### src/rtl/ac_motor_pkg.sv
// Shared state encodings and default ramp constants for the AC motor drive path.
package ac_motor_pkg;

  localparam int STATE_W       = 3;
  localparam int DEF_RAMP_DIV  = 1000;
  localparam int DEF_FREQ_INC  = 8;
  localparam int DEF_LEVEL_INC = 4;

  typedef enum logic [STATE_W-1:0] {
    S_IDLE      = 3'd0,
    S_RAMP_UP   = 3'd1,
    S_RUN       = 3'd2,
    S_RAMP_DOWN = 3'd3,
    S_FAULT     = 3'd4
  } state_e;

endpackage

### src/rtl/ac_motor_ramp_controller_slew.sv
// Slew limiter: on TICK moves OUT at most INC toward TARGET without wrapping; CLR zeroes it.
module ac_motor_slew #(
  parameter int WIDTH = 16,
  parameter int INC   = 8
) (
  input  logic             CLK,
  input  logic             RST_N,
  input  logic             TICK,
  input  logic             CLR,
  input  logic [WIDTH-1:0] TARGET,
  output logic [WIDTH-1:0] OUT,
  output logic             AT_TARGET
);

  localparam logic [WIDTH-1:0] INC_W = WIDTH'(INC);

  logic [WIDTH-1:0] out_q, out_d, diff;

  always_comb begin
    out_d = out_q;
    diff  = '0;
    if (TARGET > out_q) begin
      diff  = TARGET - out_q;
      out_d = out_q + ((diff > INC_W) ? INC_W : diff);
    end else if (TARGET < out_q) begin
      diff  = out_q - TARGET;
      out_d = out_q - ((diff > INC_W) ? INC_W : diff);
    end
  end

  always_ff @(posedge CLK or negedge RST_N) begin
    if (!RST_N)    out_q <= '0;
    else if (CLR)  out_q <= '0;
    else if (TICK) out_q <= out_d;
  end

  assign OUT       = out_q;
  assign AT_TARGET = (out_q == TARGET);

endmodule

### src/rtl/ac_motor_ramp_controller.sv
// Run/stop/fault sequencer that soft-starts and soft-stops the sine reference and gates the bridge.
module ac_motor_ramp_controller
  import ac_motor_pkg::*;
#(
  parameter int FREQ_BITS  = 16,
  parameter int LEVEL_BITS = 12,
  parameter int RAMP_DIV   = DEF_RAMP_DIV,
  parameter int FREQ_INC   = DEF_FREQ_INC,
  parameter int LEVEL_INC  = DEF_LEVEL_INC
) (
  input  logic                  CLK,
  input  logic                  RST_N,
  input  logic                  START,
  input  logic                  STOP,
  input  logic                  FAULT_IN,
  input  logic                  CLEAR,
  input  logic [FREQ_BITS-1:0]  TARGET_FREQ,
  input  logic [LEVEL_BITS-1:0] TARGET_LEVEL,
  output logic [FREQ_BITS-1:0]  FREQ_STEP,
  output logic [LEVEL_BITS-1:0] LEVEL,
  output logic                  BRIDGE_EN,
  output logic [STATE_W-1:0]    STATE,
  output logic                  FAULT
);

  localparam int CNT_W = $clog2(RAMP_DIV);
  localparam logic [FREQ_BITS-1:0]  FREQ_INC_W  = FREQ_BITS'(FREQ_INC);
  localparam logic [LEVEL_BITS-1:0] LEVEL_INC_W = LEVEL_BITS'(LEVEL_INC);

  state_e                state_q, state_d;
  logic [CNT_W-1:0]      cnt_q, cnt_d;
  logic                  bridge_q, bridge_d, fault_q, fault_d;
  logic                  active, tick, slew_clr, freq_at, level_at, down_done;
  logic [FREQ_BITS-1:0]  freq_q, freq_tgt;
  logic [LEVEL_BITS-1:0] level_q, level_tgt;

  assign active = (state_q == S_RAMP_UP) || (state_q == S_RUN) || (state_q == S_RAMP_DOWN);
  assign tick   = active && (cnt_q == CNT_W'(RAMP_DIV - 1));

  // Ramp-down finishes on the edge whose update lands both outputs on zero.
  assign down_done = ((freq_q == '0)  || (tick && freq_q  <= FREQ_INC_W)) &&
                     ((level_q == '0) || (tick && level_q <= LEVEL_INC_W));

  always_ff @(posedge CLK or negedge RST_N) begin
    if (!RST_N) state_q <= S_IDLE;
    else        state_q <= state_d;
  end

  always_comb begin
    state_d = state_q;
    if (FAULT_IN) begin
      state_d = S_FAULT;
    end else begin
      case (state_q)
        S_IDLE:      if (START && !STOP) state_d = S_RAMP_UP;
        S_RAMP_UP:   if (STOP) state_d = S_RAMP_DOWN;
                     else if (freq_at && level_at) state_d = S_RUN;
        S_RUN:       if (STOP) state_d = S_RAMP_DOWN;
        S_RAMP_DOWN: if (START && !STOP) state_d = S_RAMP_UP;
                     else if (down_done) state_d = S_IDLE;
        S_FAULT:     if (CLEAR) state_d = S_IDLE;
        default:     state_d = S_IDLE;
      endcase
    end
  end

  always_comb begin
    bridge_d  = (state_d == S_RAMP_UP) || (state_d == S_RUN) || (state_d == S_RAMP_DOWN);
    fault_d   = (state_d == S_FAULT);
    slew_clr  = (state_d == S_FAULT) || (state_d == S_IDLE);
    freq_tgt  = TARGET_FREQ;
    level_tgt = TARGET_LEVEL;
    if (state_q == S_RAMP_DOWN) begin
      freq_tgt  = '0;
      level_tgt = '0;
    end
  end

  always_comb begin
    cnt_d = cnt_q + 1'b1;
    if (!active || tick || (state_d != state_q)) cnt_d = '0;
  end

  always_ff @(posedge CLK or negedge RST_N) begin
    if (!RST_N) begin
      cnt_q    <= '0;
      bridge_q <= 1'b0;
      fault_q  <= 1'b0;
    end else begin
      cnt_q    <= cnt_d;
      bridge_q <= bridge_d;
      fault_q  <= fault_d;
    end
  end

  ac_motor_slew #(.WIDTH(FREQ_BITS), .INC(FREQ_INC)) u_freq (
    .CLK(CLK), .RST_N(RST_N), .TICK(tick), .CLR(slew_clr),
    .TARGET(freq_tgt), .OUT(freq_q), .AT_TARGET(freq_at)
  );

  ac_motor_slew #(.WIDTH(LEVEL_BITS), .INC(LEVEL_INC)) u_level (
    .CLK(CLK), .RST_N(RST_N), .TICK(tick), .CLR(slew_clr),
    .TARGET(level_tgt), .OUT(level_q), .AT_TARGET(level_at)
  );

  assign FREQ_STEP = freq_q;
  assign LEVEL     = level_q;
  assign BRIDGE_EN = bridge_q;
  assign STATE     = state_q;
  assign FAULT     = fault_q;

endmodule

### config.mk
export PLATFORM = ihp-sg13g2
export DESIGN_NAME = ac_motor_ramp_controller
export DESIGN_NICKNAME = d
export VERILOG_FILES = /design/src/rtl/ac_motor_pkg.sv /design/src/rtl/ac_motor_ramp_controller_slew.sv /design/src/rtl/ac_motor_ramp_controller.sv
export SDC_FILE = /design/constraint.sdc
export NUM_CORES = 1
export LEC_CHECK = 0
export BUFFER_PORTS_ARGS = -buffer_cell sg13g2_buf_4
export CAP_MARGIN = 25
export CORE_ASPECT_RATIO = 1.2
export CORE_MARGIN = 22
export CORE_UTILIZATION = 50
export DETAILED_ROUTE_END_ITERATION = 16
export PLACE_DENSITY = 0.68
export SYNTH_ARGS = -nofsm -noshare
export SYNTH_HDL_FRONTEND = slang
export SYNTH_SLANG_ARGS = --single-unit
### constraint.sdc
create_clock -name CLK -period 9 [get_ports CLK]
set_clock_uncertainty 0.2 [all_clocks]
set_input_delay 0.9 -clock CLK [delete_from_list [all_inputs] [get_ports CLK]]
set_output_delay 0.9 -clock CLK [all_outputs]
set_load 0.01 [all_outputs]
### Yosys cells after proc, flatten, opt, wreduce, memory -nomap -nowiden

Index checks and enable logic that the tools add are counted.

| storage, ports and cells | value |
|---|---|
| flip-flop bits (word level) | 43 |
| output and inout port bits | 33 |

| cells by class | value |
|---|---|
| add/subtract/negate cells | 9 |
| $lt $le $gt $ge | 10 |
| equal/unequal tests | 12 |
| multiplexer cells | 24 |
| reductions and logical operators | 26 |

Operator list:

| kind | number |
|---|---|
| $mux W16 | 7 |
| $mux W12 | 7 |
| $sub A16 B16 Y16 | 3 |
| $sub A12 B12 Y12 | 3 |
| $gt A16 B4 Y1 const B | 2 |
| $gt A12 B3 Y1 const B | 2 |
| $mux W3 | 8 |
| $add A16 B16 Y16 | 1 |
| $eq A16 B16 Y1 | 1 |
| $gt A16 B16 Y1 | 1 |
| $le A16 B4 Y1 const B | 1 |
| $logic_not A16 Y1 | 1 |
| $lt A16 B16 Y1 | 1 |
| $pmux W3 S5 | 1 |
| $add A12 B12 Y12 | 1 |
| $eq A12 B12 Y1 | 1 |
| $eq A3 B2 Y1 const B | 4 |
| $gt A12 B12 Y1 | 1 |
| $le A12 B3 Y1 const B | 1 |
| $logic_not A12 Y1 | 1 |
| $lt A12 B12 Y1 | 1 |
| $add A10 B1 Y10 const B | 1 |
| $eq A10 B10 Y1 const B | 1 |
| $mux W10 | 1 |
| other kinds (10) | 29 |

### Logic depth before layout (Yosys ltp)

Gate-level depths: netlist of run 1.

| depth | value |
|---|---|
| word-level depth | 15 |
| gate-level depth with buffers | 20 |
| depth with buffers taken out | 13 |

### Hierarchy

From an unflattened synthesis of run 1, not the netlist that was laid out.

| second synthesis, totals | value |
|---|---|
| cell total of the unflattened synthesis | 983 |
| area total of the unflattened synthesis | 11783.7 sq um |

Modules (own cells, without submodules):

| module | times used | cells an instance | area an instance (sq um) | sequential area each (sq um) |
|---|---|---|---|---|
| ac_motor_slew (u_freq) | 1 | 471 | 5462.7 | 783.8 |
| ac_motor_slew (u_level) | 1 | 371 | 4321.7 | 587.9 |
| ac_motor_ramp_controller | 1 | 141 | 1999.4 | 685.8 |

### Worst setup path before layout of run 1

OpenSTA, ideal clock, no wires.

| timing | value |
|---|---|
| path kind | input to register |
| from | in TARGET_FREQ[8] |
| to | reg u_freq.out_q[6] (netlist: u_freq.OUT[6]) |
| arrival time | 3130 ps |
| required time | 8678 ps |
| setup slack | 5548 ps |
| stages | 17 |
| path through | buf_1 > nor2b_1 > a221oi_1 > buf_2 > nand4_1 > buf_4 > or4_1 > nor2_2 > a221oi_1 > buf_4 > a21o_1 > or4_1 > buf_4 > nor4_2 > nor2_2 > mux2_1 > mux2_1 |

| between the ends | value |
|---|---|
| word-level cells in the longest chain between the ends | 11 |

RTL lines:

| element | RTL line | RTL |
|---|---|---|
| start: declaration | ac_motor_ramp_controller.sv:17 | `input logic [FREQ_BITS-1:0] TARGET_FREQ,` |
| $mux W16 (*) | ac_motor_ramp_controller.sv:73 | `if (state_q == S_RAMP_DOWN) begin` |
| branches (longest 10 deep; another with $sub A16 B16 Y16) | -- |  |
| end signal: assignment | ac_motor_ramp_controller_slew.sv:34 | `else if (TICK) out_q <= out_d;` |
| end: declaration | ac_motor_ramp_controller_slew.sv:17 | `logic [WIDTH-1:0] out_q, out_d, diff;` |

Every way passes the cells marked *. The select of a mux whose other input is x is not followed.
A chain may end at the register's enable or synchronous reset.

==> out/metrics.yaml, run 1 <==
outcome:
  outcome: "finished, final reports clean"
die:
  start_util_pct: 50.35
  dieWidth_um: 196.0
  die-area_um2: 44360
  core_um2: 27520
  die_h_um: 226.4
  design.portCount: 67
  num_rows: 48
  nWellTaps: 0
logic_synthesis:
  ys_seq_area_share_pct: 14.85
  synthXorXnorAreaFrac_pct: 3.876
  synth_area_leader_cell: "dfrbpq_1"
  synth_area_per_cell_um2: 11.08
  synth_top_cell_area_share_pct: 14.85
  yosys_warnings: 1
  synth_comb_area_leader: "simple AND/OR/NAND/NOR gates"
  syn_nets: 1285
  synth_cell_type_count: 33
  syn_area_um2: 13860
  yosys-top-cells-area: "dfrbpq_1, o21ai_1, a221oi_1"
  synth.area.mux_share_pct: 2.619
  yosys_most_used_dff: "dfrbpq_1"
  ys_seq_elements: 42
  synthCells: 1251
  synth-compound-area-share_pct: 24.74
  synth-simple-area-share_pct: 44.04
critical_path:
  crit_path_end_kind: "flip-flop"
  worst_ep_required_time_ns: 8.86
  path_class: "flip-flop to flip-flop"
  arrival_ns: 3.78
  startpoint_type: "flip-flop"
  critPathMaxFanout: 8
cts:
  cts_buffers: 9
  clock-sinks: 42
  hold_buffers: 0
  clk_pin_slew_ns: 0.03
  ctsResizeCount: 0
  cts_buffer_depth: 2
  cts_max_level: 3
  cts_root_buffer: "buf_8"
  clk_latency_ns: 0.17
  postCtsSetupBuffers: 0
  cts_tree: "done"
drt:
  via_per_inst: 7.208
  drt_iter0_markers: 781
  ant_nets: 0
  wl_metal4_um: 3593
  routed-via-count: 9406
  drt-metal2-wl_um: 18520
  drt_pass1_iterations: 5
  routed_wl_um: 35660
  wl_metal3_um: 13550
  post-route-drc-count: 0
  wl_per_cell_um: 27.32
place:
  dp_cells: 1290
  io_buffers: 66
  dp_hpwl_um: 29730
  routabilityCongestion: 0.5293
grt:
  grt_pass1_wl_um: 55830
  gr-usage-all-layers_pct: 10.50
  overflow: 0
  grt_max_degree: 9
  antenna_found_initial: 0
  first_global_vias: 8549
power_and_ir_drop:
  switchingPower_w: 0.0001056
  p_sw_share_pct: 22.38
  intPower_w: 0.0003654
  leakage_nw: 838.8
  p_seq_share_pct: 53.7
  power_frac_comb_pct: 19.2
  clkPwrFrac_pct: 27.1
  max-vdd-ir-drop_mv: 1.272
  power_density_nw_per_um2: 32.14
final_layout:
  antennaDiodeCount: 0
  syn_to_final_growth_pct: 5.945
  drive_above_1_share_pct: 6.513
  fillers: 1794
  final_cells: 1305
  fin_nets: 1335
sta:
  slew_viol_final: 0
  fin_tns_setup_ns: 0
  hold_viol_final: 0
  max_freq_mhz: 255.0
  slew_headroom_pct: 77.11
  whs_ns: 0.1315
  drv_fanout: 0
  tightest_slew_ns: 0.5738
  rsz0062_at_grt: "false"
  finalCriticalPeriod_ns: 3.921
  fin_crit_sh_pct: 43.57
  setup_violations: 0
flow_run:
  cap_viol_max_count: 0
min_path:
  min_path_type: "flip-flop to flip-flop"
==> path summary, 6_finish.rpt <==
| check | from | endpoint | slack (ns) | cells after the start |
|---|---|---|---|---|
| setup reg to reg | FAULT | u_freq.OUT[6] | 5.08 | 16 |
| setup / recovery | FAULT | u_freq.OUT[6] | 5.08 | 16 |
| hold reg to reg | cnt_q[0] | cnt_q[0] | 0.13 | 1 |
| max in group asynchronous | RST_N | u_freq.OUT[4] | 7.11 | 4 |
| min in group asynchronous | RST_N | BRIDGE_EN | 0.72 | 1 |
| hold / removal | cnt_q[0] | cnt_q[0] | 0.13 | 1 |
==> cells in the final DEF, fill, tap and decap left out, drive strengths merged <==
cell / synthesis / layout
buf: 134 / 182
o21ai: 102 / 102
nand2: 102 / 102
nor2: 101 / 101
a21oi: 94 / 94
a221oi: 62 / 62
nand3: 61 / 61
and2: 58 / 58
nand2b: 57 / 57
nor2b: 57 / 57
nor3: 49 / 49
inv: 39 / 45
dfrbpq: 42 / 42
nand4: 37 / 37
a21o: 36 / 36
nor4: 32 / 32
or2: 31 / 31
xnor2: 30 / 30
a22oi: 26 / 26
and3: 21 / 21
mux2: 20 / 20
nand3b: 16 / 16
or3: 15 / 15
and4: 12 / 12
or4: 10 / 10
xor2: 7 / 7
==> cells by family (layout without fill, tap and decap cells) <==
kind of cell,after synthesis,after routing
AO/OA/AOI/OAI,320,320
XOR/XNOR,37,37
buffers and inverters,173,227
flip-flops,42,42
multiplexers,20,20
AND/OR/NAND/NOR,659,659
==> per-stage QoR <==
stage          utilization, %   power, W  cell area, µm²  setup slack [ns]
2_1_floorplan               -  0.0003180           13860             5.548
3_3_place_gp            52.45  0.0003438           14440             5.065
3_5_place_dp            52.45  0.0003445           14440             4.968
4_1_cts                 53.34  0.0004720           14680             5.096
5_1_grt                 53.34  0.0004894           14680             4.754
6_report                53.34  0.0004718           14680             5.079
==> critical path, cell delays in order (launching register included) <==
cell and delay (ns):
dfrbpq_1 0.20, nand3b_1 0.33, buf_1 0.19, buf_1 0.14, buf_1 0.14, buf_1 0.15, a221oi_1 0.51, and4_1 0.29
and3_1 0.14, nor2_1 0.09, xnor2_1 0.09, nand4_1 0.20, or4_1 0.31, nor4_2 0.30, nor2_2 0.20, mux2_1 0.18
mux2_1 0.16
==> power by group through the flow <==
stage	Clock (W)	Combinational, W	Sequential, W
floorplan	0	0.0000622	0.000256
global placement	0	0.0000883	0.000256
detailed placement	0	0.0000890	0.000256
CTS	0.000129	0.0000893	0.000253
global route	0.000137	0.0000990	0.000253
finish	0.000128	0.0000906	0.000253
==> metal layers <==
layer / GRT usage, % / share of wire [%]
Metal5: 0 / 0.0028
Metal3: 13.52 / 38
Metal4: 0.7348 / 10
Metal2: 29.81 / 52
==> cell usage after synthesis, types with 42 or more instances <==
cell type / count
nand3_1: 61
nand2_1: 101
nor2b_1: 57
buf_1: 103
nor3_1: 49
o21ai_1: 102
nand2b_1: 57
a21oi_1: 92
a221oi_1: 62
and2_1: 58
dfrbpq_1: 42
nor2_1: 98
==> flip-flops by register name (all words and copies together) (netlist names) <==
name,count
cnt_q,10
FAULT,1
BRIDGE_EN,1
STATE,2
u_freq.OUT,16
u_level.OUT,12
==> final cells by class <==
type / count / area, µm² / share of cell area [%]
clock buffer: 9 / 212.3 / 1.446
sequential: 42 / 2058 / 14.02
timing repair buffer: 173 / 1735 / 11.82
multi-input combinational: 1036 / 10430 / 71.05
clock inverter: 6 / 32.66 / 0.2225
inverter: 39 / 212.3 / 1.446
No activity file was read; power rests on OpenSTA's default activity.
==> run 2: changes to the inputs <==
--- a/config.mk
+++ b/config.mk
@@ -11,7 +11,7 @@
 export CORE_MARGIN = 22
 export CORE_UTILIZATION = 50
 export DETAILED_ROUTE_END_ITERATION = 16
-export PLACE_DENSITY = 0.68
+export PLACE_DENSITY = 0.7
 export SYNTH_ARGS = -nofsm -noshare
 export SYNTH_HDL_FRONTEND = slang
 export SYNTH_SLANG_ARGS = --single-unit
==> constraint.sdc (replaced) <==
create_clock -name CLK -period 3.32 [get_ports CLK]
set_clock_uncertainty 0.2 [all_clocks]
set_input_delay 0.332 -clock CLK [delete_from_list [all_inputs] [get_ports CLK]]
set_output_delay 0.332 -clock CLK [all_outputs]
set_load 0.01 [all_outputs]
==> out/metrics.yaml, run 2 (same netlist as run 1, synthesis figures left out) <==
outcome:
  outcome: "finished, final reports clean"  # unchanged
grt:
  overflow: 0  # unchanged
  antenna_found_initial: 0  # unchanged
  grt_max_degree: 9  # unchanged
  first_global_vias: 8885  # was 8,549
  gr-usage-all-layers_pct: 10.92  # was 10.50%
  grt_pass1_wl_um: 57460  # was 55,830 µm
critical_path:
  path_class: "flip-flop to flip-flop"  # unchanged
  worstRegToRegCells: 18  # was 16
  max_stage_delay_ns: 0.29  # was 0.51 ns
  path_cells: "nand3b_1, buf_4, buf_2, buf_1, buf_1, buf_1, nand3_1, a21o_1, and3_1, nor2_1, xnor2_1, nand4_1, or4_1, nor4_2, buf_1, o21ai_1, and3_1, nor3_1"  # was nand3b_1, buf_1, buf_1, buf_1, buf_1, a221oi_1, and4_1, and3_1, nor2_1, xnor2_1, nand4_1, or4_1, nor4_2, nor2_2, mux2_1, mux2_1
  critPathMaxFanout: 8  # unchanged
  rr_startpoint: "FAULT"  # unchanged
  reg2reg_to: "u_freq.OUT[12]"  # was u_freq.OUT[6]
  startpoint_type: "flip-flop"  # unchanged
  worst_ep_required_time_ns: 3.17  # was 8.86 ns
  crit_path_end_kind: "flip-flop"  # unchanged
  reg2reg_slack_ns: 0.15  # was 5.08 ns
  cpMostUsedCell: "buf_1"  # unchanged
  arrival_ns: 3.02  # was 3.78 ns
  cp_slowest_cell: "or4_1"  # was a221oi_1
cts:
  clk_latency_ns: 0.18  # was 0.17 ns
  cts_buffers: 9  # unchanged
  cts_max_level: 3  # unchanged
  cts_root_buffer: "buf_8"  # unchanged
  clk_pin_slew_ns: 0.03  # about the same
  cts_buffer_depth: 2  # unchanged
  hold_buffers: 0  # unchanged
  clock-sinks: 42  # unchanged
  cts_tree: "done"  # unchanged
min_path:
  hold_depth: 2  # was 1
  hp-start: "u_level.OUT[0]"  # was cnt_q[0]
  min_path_type: "flip-flop to flip-flop"  # unchanged
  min_to: "u_level.OUT[0]"  # was cnt_q[0]
final_layout:
  multi_input_area_um2: 10450  # was 10,430 µm²
  final_cell_mix: "buf_1, o21ai_1, nand2_1"  # unchanged
  largest_reg_flops: 16  # unchanged
  fin_nets: 1395  # was 1,335
  fillers: 1728  # was 1,794
  layout_commonest_cell: "buf_1"  # unchanged
  finalCoreUtilization_pct: 55.26  # was 53.34%
  drive_above_1_share_pct: 8.059  # was 6.513%
  ff_latch_area_um2: 2058  # unchanged
  syn_to_final_growth_pct: 9.755  # was 5.945%
  antennaDiodeCount: 0  # unchanged
  fin_area_um2: 15210  # was 14,680 µm²
die:
  design.portCount: 67  # unchanged
  num_rows: 48  # unchanged
  core_um2: 27520  # unchanged
  die_h_um: 226.4  # unchanged
  start_util_pct: 50.35  # unchanged
  nWellTaps: 0  # unchanged
  dieWidth_um: 196.0  # unchanged
  die-area_um2: 44360  # unchanged
power_and_ir_drop:
  intPower_w: 0.0009955  # was 0.0003654 W
  leakage_nw: 816.6  # was 838.8 nW
  finalPower_w: 0.001293  # was 0.0004718 W
  p_sw_share_pct: 22.94  # was 22.38%
  switchingPower_w: 0.0002966  # was 0.0001056 W
  p_seq_share_pct: 53.1  # was 53.7%
  power_density_nw_per_um2: 85.02  # was 32.14 nW/µm²
  clkPwrFrac_pct: 27.1  # about the same
  power_frac_comb_pct: 19.8  # was 19.2%
  max-vdd-ir-drop_mv: 3.579  # was 1.272 mV
sta:
  fin_crit_sh_pct: 95.57  # was 43.57%
  whs_ns: 0.1180  # was 0.1315 ns
  tightest_slew_ns: 0.4032  # was 0.5738 ns
  drv_fanout: 0  # unchanged
  slew_headroom_pct: 83.92  # was 77.11%
  hold_viol_final: 0  # unchanged
  setup_violations: 0  # unchanged
  max_freq_mhz: 315.2  # was 255.0 MHz
  finalCriticalPeriod_ns: 3.173  # was 3.921 ns
  slew_viol_final: 0  # unchanged
drt:
  routed_wl_um: 37170  # was 35,660 µm
  routed-via-count: 9868  # was 9,406
  post-route-drc-count: 0  # unchanged
  drt_pass1_iterations: 4  # was 5
  wl_metal3_um: 14170  # was 13,550 µm
  wl_per_cell_um: 27.23  # was 27.32 µm
  wl_metal4_um: 3601  # was 3593 µm
  ant_nets: 0  # unchanged
  drt-metal2-wl_um: 19340  # was 18,520 µm
  via_per_inst: 7.229  # was 7.208
  drt_iter0_markers: 943  # was 781
place:
  place_area_um2: 14800  # was 14,440 µm²
  routabilityCongestion: 0.5602  # was 0.5293
  io_buffers: 66  # unchanged
  dp_hpwl_um: 30790  # was 29,730 µm
flow_run:
  cap_viol_max_count: 0  # unchanged
-- run 2: changes by cell type in the layout (fill, tap and decap cells not counted) --
cell / before / now
buf_2: 0 / 17
nor3_1: 49 / 46
buf_8: 9 / 10
and4_2: 0 / 1
and4_1: 12 / 11
buf_4: 66 / 69
buf_1: 107 / 146
nor3_2: 0 / 3
-- run 2: layout make-up --
class / instances / area share (%)
Clock buffer: 9 / 1.396
Sequential cell: 42 / 13.53
Inverter: 39 / 1.396
Timing Repair Buffer: 233 / 14.72
Multi-Input combinational cell: 1036 / 68.74
Clock inverter: 6 / 0.2147
-- run 2: worst max-delay path by stage --
stage                               start              to  slack [ns]  depth (start not counted)
after CTS                        STATE[1]  u_level.OUT[4]        0.09                         16
final                               FAULT  u_freq.OUT[12]        0.15                         18
after floorplan            TARGET_FREQ[8]   u_freq.OUT[6]        0.44                         17
after detailed placement  TARGET_LEVEL[0]  u_level.OUT[4]       -0.11                         14
after global routing             STATE[1]  u_level.OUT[4]       -0.04                         18
after global placement    TARGET_LEVEL[0]  u_level.OUT[4]       -0.05                         14
-- run 2: worst max-delay path, delay by kind of cell (launching register included) --
family	cells	cell delay, ns
compound gates	2	0.29
xor+xnor	1	0.13
buf+inv	6	0.88
flops	1	0.18
simple gates	9	1.35
-- run 2: repair_timing --
| action | in CTS | in global routing |
|---|---|---|
| resized for setup | 0 | 4 |
| setup buffers | 0 | 16 |
| endpoints found under the setup margin | 0 | 30 |
-- run 2: per-layer routing --
| metal | vias to the layer above | track usage, % | part of all wire [%] |
|---|---|---|---|
| Metal1 | 4717 | - | - |
| Metal2 | 4543 | 30.14 | 52 |
| Metal3 | 602 | 14.58 | 38 |
| Metal4 | 6 | 0.9361 | 9.7 |
| Metal5 | - | 0 | 0.17 |
-- run 2: per-stage QoR --
step | instances | worst slack [ns] | setup TNS [ns]
floorplan | 1251 | 0.4365 | 0
global placement | 1334 | -0.04624 | -0.07559
detailed placement | 1334 | -0.1131 | -0.3508
CTS | 1349 | 0.08534 | 0
global route | 1365 | -0.03775 | -0.1064
finish | 1365 | 0.1471 | 0
-- run 2: power by group through the flow --
stage | clock network (W) | registers [W] | logic (W)
floorplan | 0 | 0.000694 | 0.000168
global placement | 0 | 0.000692 | 0.000247
detailed placement | 0 | 0.000693 | 0.000248
CTS | 0.000354 | 0.000686 | 0.000250
global route | 0.000373 | 0.000686 | 0.000279
finish | 0.000351 | 0.000686 | 0.000256
==> run 3: changes to the inputs <==
--- a/config.mk
+++ b/config.mk
@@ -7,11 +7,11 @@
 export LEC_CHECK = 0
 export BUFFER_PORTS_ARGS = -buffer_cell sg13g2_buf_4
 export CAP_MARGIN = 25
-export CORE_ASPECT_RATIO = 1.2
-export CORE_MARGIN = 22
+export CORE_ASPECT_RATIO = 1.4
+export CORE_MARGIN = 20
 export CORE_UTILIZATION = 50
 export DETAILED_ROUTE_END_ITERATION = 16
-export PLACE_DENSITY = 0.7
+export PLACE_DENSITY = 0.68
 export SYNTH_ARGS = -nofsm -noshare
 export SYNTH_HDL_FRONTEND = slang
 export SYNTH_SLANG_ARGS = --single-unit
==> constraint.sdc (replaced) <==
create_clock -name CLK -period 3.97 [get_ports CLK]
set_clock_uncertainty 0.2 [all_clocks]
set_input_delay 0.397 -clock CLK [delete_from_list [all_inputs] [get_ports CLK]]
set_output_delay 0.397 -clock CLK [all_outputs]
set_load 0.01 [all_outputs]
==> out/metrics.yaml, run 3 (same netlist as run 1, synthesis figures left out) <==
grt:
  first_global_vias: 8567  # was 8,885
  grt_max_degree: 9  # unchanged
  gr-usage-all-layers_pct: 11.43  # was 10.92%
  antenna_found_initial: 0  # unchanged
  grt_pass1_wl_um: 57170  # was 57,460 µm
  overflow: 0  # unchanged
critical_path:
  critPathMaxFanout: 8  # unchanged
  crit_cells: 15  # was 18
  crit_path_end_kind: "flip-flop"  # unchanged
  crit_end: "u_freq.OUT[10]"  # was u_freq.OUT[12]
  worstRegToRegCells: 15  # was 18
  path_class: "flip-flop to flip-flop"  # unchanged
  startpoint_type: "flip-flop"  # unchanged
  rr_startpoint: "FAULT"  # unchanged
  worst_ep_required_time_ns: 3.83  # was 3.17 ns
  crit_start: "FAULT"  # unchanged
  crit_buf_inv: 3  # was 6
  path_cells: "nand3b_1, buf_1, buf_1, a221oi_1, nand4_1, buf_2, nor2_1, o21ai_1, a221oi_1, and4_1, and4_1, a21oi_2, nor2_2, mux2_1, mux2_1"  # was nand3b_1, buf_4, buf_2, buf_1, buf_1, buf_1, nand3_1, a21o_1, and3_1, nor2_1, xnor2_1, nand4_1, or4_1, nor4_2, buf_1, o21ai_1, and3_1, nor3_1
  max_stage_delay_ns: 0.39  # was 0.29 ns
  arrival_ns: 3.43  # was 3.02 ns
  cp_slowest_cell: "a221oi_1"  # was or4_1
  reg2reg_to: "u_freq.OUT[10]"  # was u_freq.OUT[12]
  reg2reg_slack_ns: 0.40  # was 0.15 ns
  critPathTopFamily: "simple AND/OR/NAND/NOR gates"  # unchanged
final_layout:
  final_cell_mix: "buf_1, o21ai_1, nand2_1"  # unchanged
  layout_commonest_cell: "buf_1"  # unchanged
  syn_to_final_growth_pct: 6.861  # was 9.755%
  fin_nets: 1351  # was 1,395
  drive_above_1_share_pct: 6.889  # was 8.059%
  antennaDiodeCount: 0  # unchanged
  largest_reg_flops: 16  # unchanged
cts:
  hold_buffers: 0  # unchanged
  postCtsSetupBuffers: 0  # unchanged
  cts_buffer_depth: 2  # unchanged
  clk_pin_slew_ns: 0.03  # about the same
  clk_latency_ns: 0.18  # about the same
  cts_tree: "done"  # unchanged
  cts_root_buffer: "buf_8"  # unchanged
  cts_max_level: 3  # unchanged
  clock-sinks: 42  # unchanged
  ctsResizeCount: 0  # unchanged
  cts_buffers: 9  # unchanged
sta:
  fin_crit_sh_pct: 89.85  # was 95.57%
  drv_fanout: 0  # unchanged
  fin_tns_setup_ns: 0  # unchanged
  slew_headroom_pct: 75.65  # was 83.92%
  hold_viol_final: 0  # unchanged
  finalCriticalPeriod_ns: 3.567  # was 3.173 ns
  tightest_slew_ns: 0.6106  # was 0.4032 ns
  setup_violations: 0  # unchanged
  max_freq_mhz: 280.3  # was 315.2 MHz
  rsz0062_at_grt: "false"
  slew_viol_final: 0  # unchanged
power_and_ir_drop:
  power_density_nw_per_um2: 72.65  # was 85.02 nW/µm²
  intPower_w: 0.0008296  # was 0.0009955 W
  p_sw_share_pct: 22.81  # was 22.94%
  p_seq_share_pct: 53.4  # was 53.1%
  leakage_nw: 807.8  # was 816.6 nW
  clkPwrFrac_pct: 27.2  # was 27.1%
  power_frac_comb_pct: 19.4  # was 19.8%
  switchingPower_w: 0.0002454  # was 0.0002966 W
  finalPower_w: 0.001076  # was 0.001293 W
  max-vdd-ir-drop_mv: 1.756  # was 3.579 mV
flow_run:
  cap_viol_max_count: 0  # unchanged
drt:
  via_per_inst: 7.362  # was 7.229
  drt_iter0_markers: 1029  # was 943
  post-route-drc-count: 0  # unchanged
  wl_per_cell_um: 28.15  # was 27.23 µm
  ant_nets: 0  # unchanged
  drt_pass1_iterations: 5  # was 4
  routed_wl_um: 37180  # was 37,170 µm
  routed-via-count: 9725  # was 9,868
die:
  die-area_um2: 42820  # was 44,360 µm²
  core_um2: 27020  # was 27,520 µm²
  nWellTaps: 0  # unchanged
  num_rows: 51  # was 48
  dieWidth_um: 180.7  # was 196.0 µm
  die_h_um: 237.0  # was 226.4 µm
  design.portCount: 67  # unchanged
  start_util_pct: 51.28  # was 50.35%
place:
  routabilityCongestion: 0.5393  # was 0.5602
  io_buffers: 66  # unchanged
  dp_hpwl_um: 30870  # was 30,790 µm
outcome:
  outcome: "finished, final reports clean"  # unchanged
min_path:
  min_path_type: "flip-flop to flip-flop"  # unchanged
## run 3: final cells by class
type                            count  area [µm²]
Sequential cell                    42        2058
Multi-Input combinational cell   1036       10430
Inverter                           39       212.3
Fill cell                        1712       12210
Timing Repair Buffer              189        1862
Clock inverter                      6       32.66
Clock buffer                        9       212.3
## run 3: layer usage
layer	track usage (%)	routed length, µm	vias up
Metal1	-	-	4625
Metal2	34.10	19270	4440
Metal3	13.72	13460	654
Metal4	0.7939	4440	6
Metal5	0	9	-
## run 3: worst reg2reg max path, stage delays in order (launching register included)
cell      delay [ns]
dfrbpq_1        0.23
nand3b_1        0.24
buf_1           0.21
buf_1           0.18
a221oi_1        0.39
nand4_1         0.20
buf_2           0.14
nor2_1          0.09
o21ai_1         0.10
a221oi_1        0.29
and4_1          0.21
and4_1          0.25
a21oi_2         0.18
nor2_2          0.21
mux2_1          0.22
mux2_1          0.13
## run 3: per-stage QoR
step	cell area (µm²)	hold WS (ns)	util, %	worst slack, ns	std cells
global route	14810	0.1565	54.80	0.1419	1321
global placement	14550	0.1057	53.83	0.3584	1304
CTS	14790	0.1381	54.74	0.2636	1319
finish	14810	0.1342	54.80	0.4028	1321
detailed placement	14550	0.1301	53.83	0.2786	1304
floorplan	13860	0.08623	-	1.021	1251
## run 3: how the worst min path moves through the flow
stage                     startpoint  endpoint  slack, ns  cells past startpoint
final                       cnt_q[0]  cnt_q[0]       0.13                      1
after global routing        FAULT_IN     FAULT       0.16                      2
after CTS                   cnt_q[0]  cnt_q[0]       0.14                      1
after detailed placement    cnt_q[0]  cnt_q[0]       0.13                      1
after global placement      cnt_q[0]  cnt_q[0]       0.11                      1
after floorplan             cnt_q[0]  cnt_q[0]       0.09                      1
## run 3: power groups by stage
stage                     Sequential, W  Clock, W  Combinational, W
after CTS                      0.000574  0.000295          0.000205
after floorplan                0.000580         0          0.000141
final                          0.000574  0.000293          0.000208
after detailed placement       0.000580         0          0.000204
after global routing           0.000574  0.000310          0.000227
after global placement         0.000580         0          0.000203
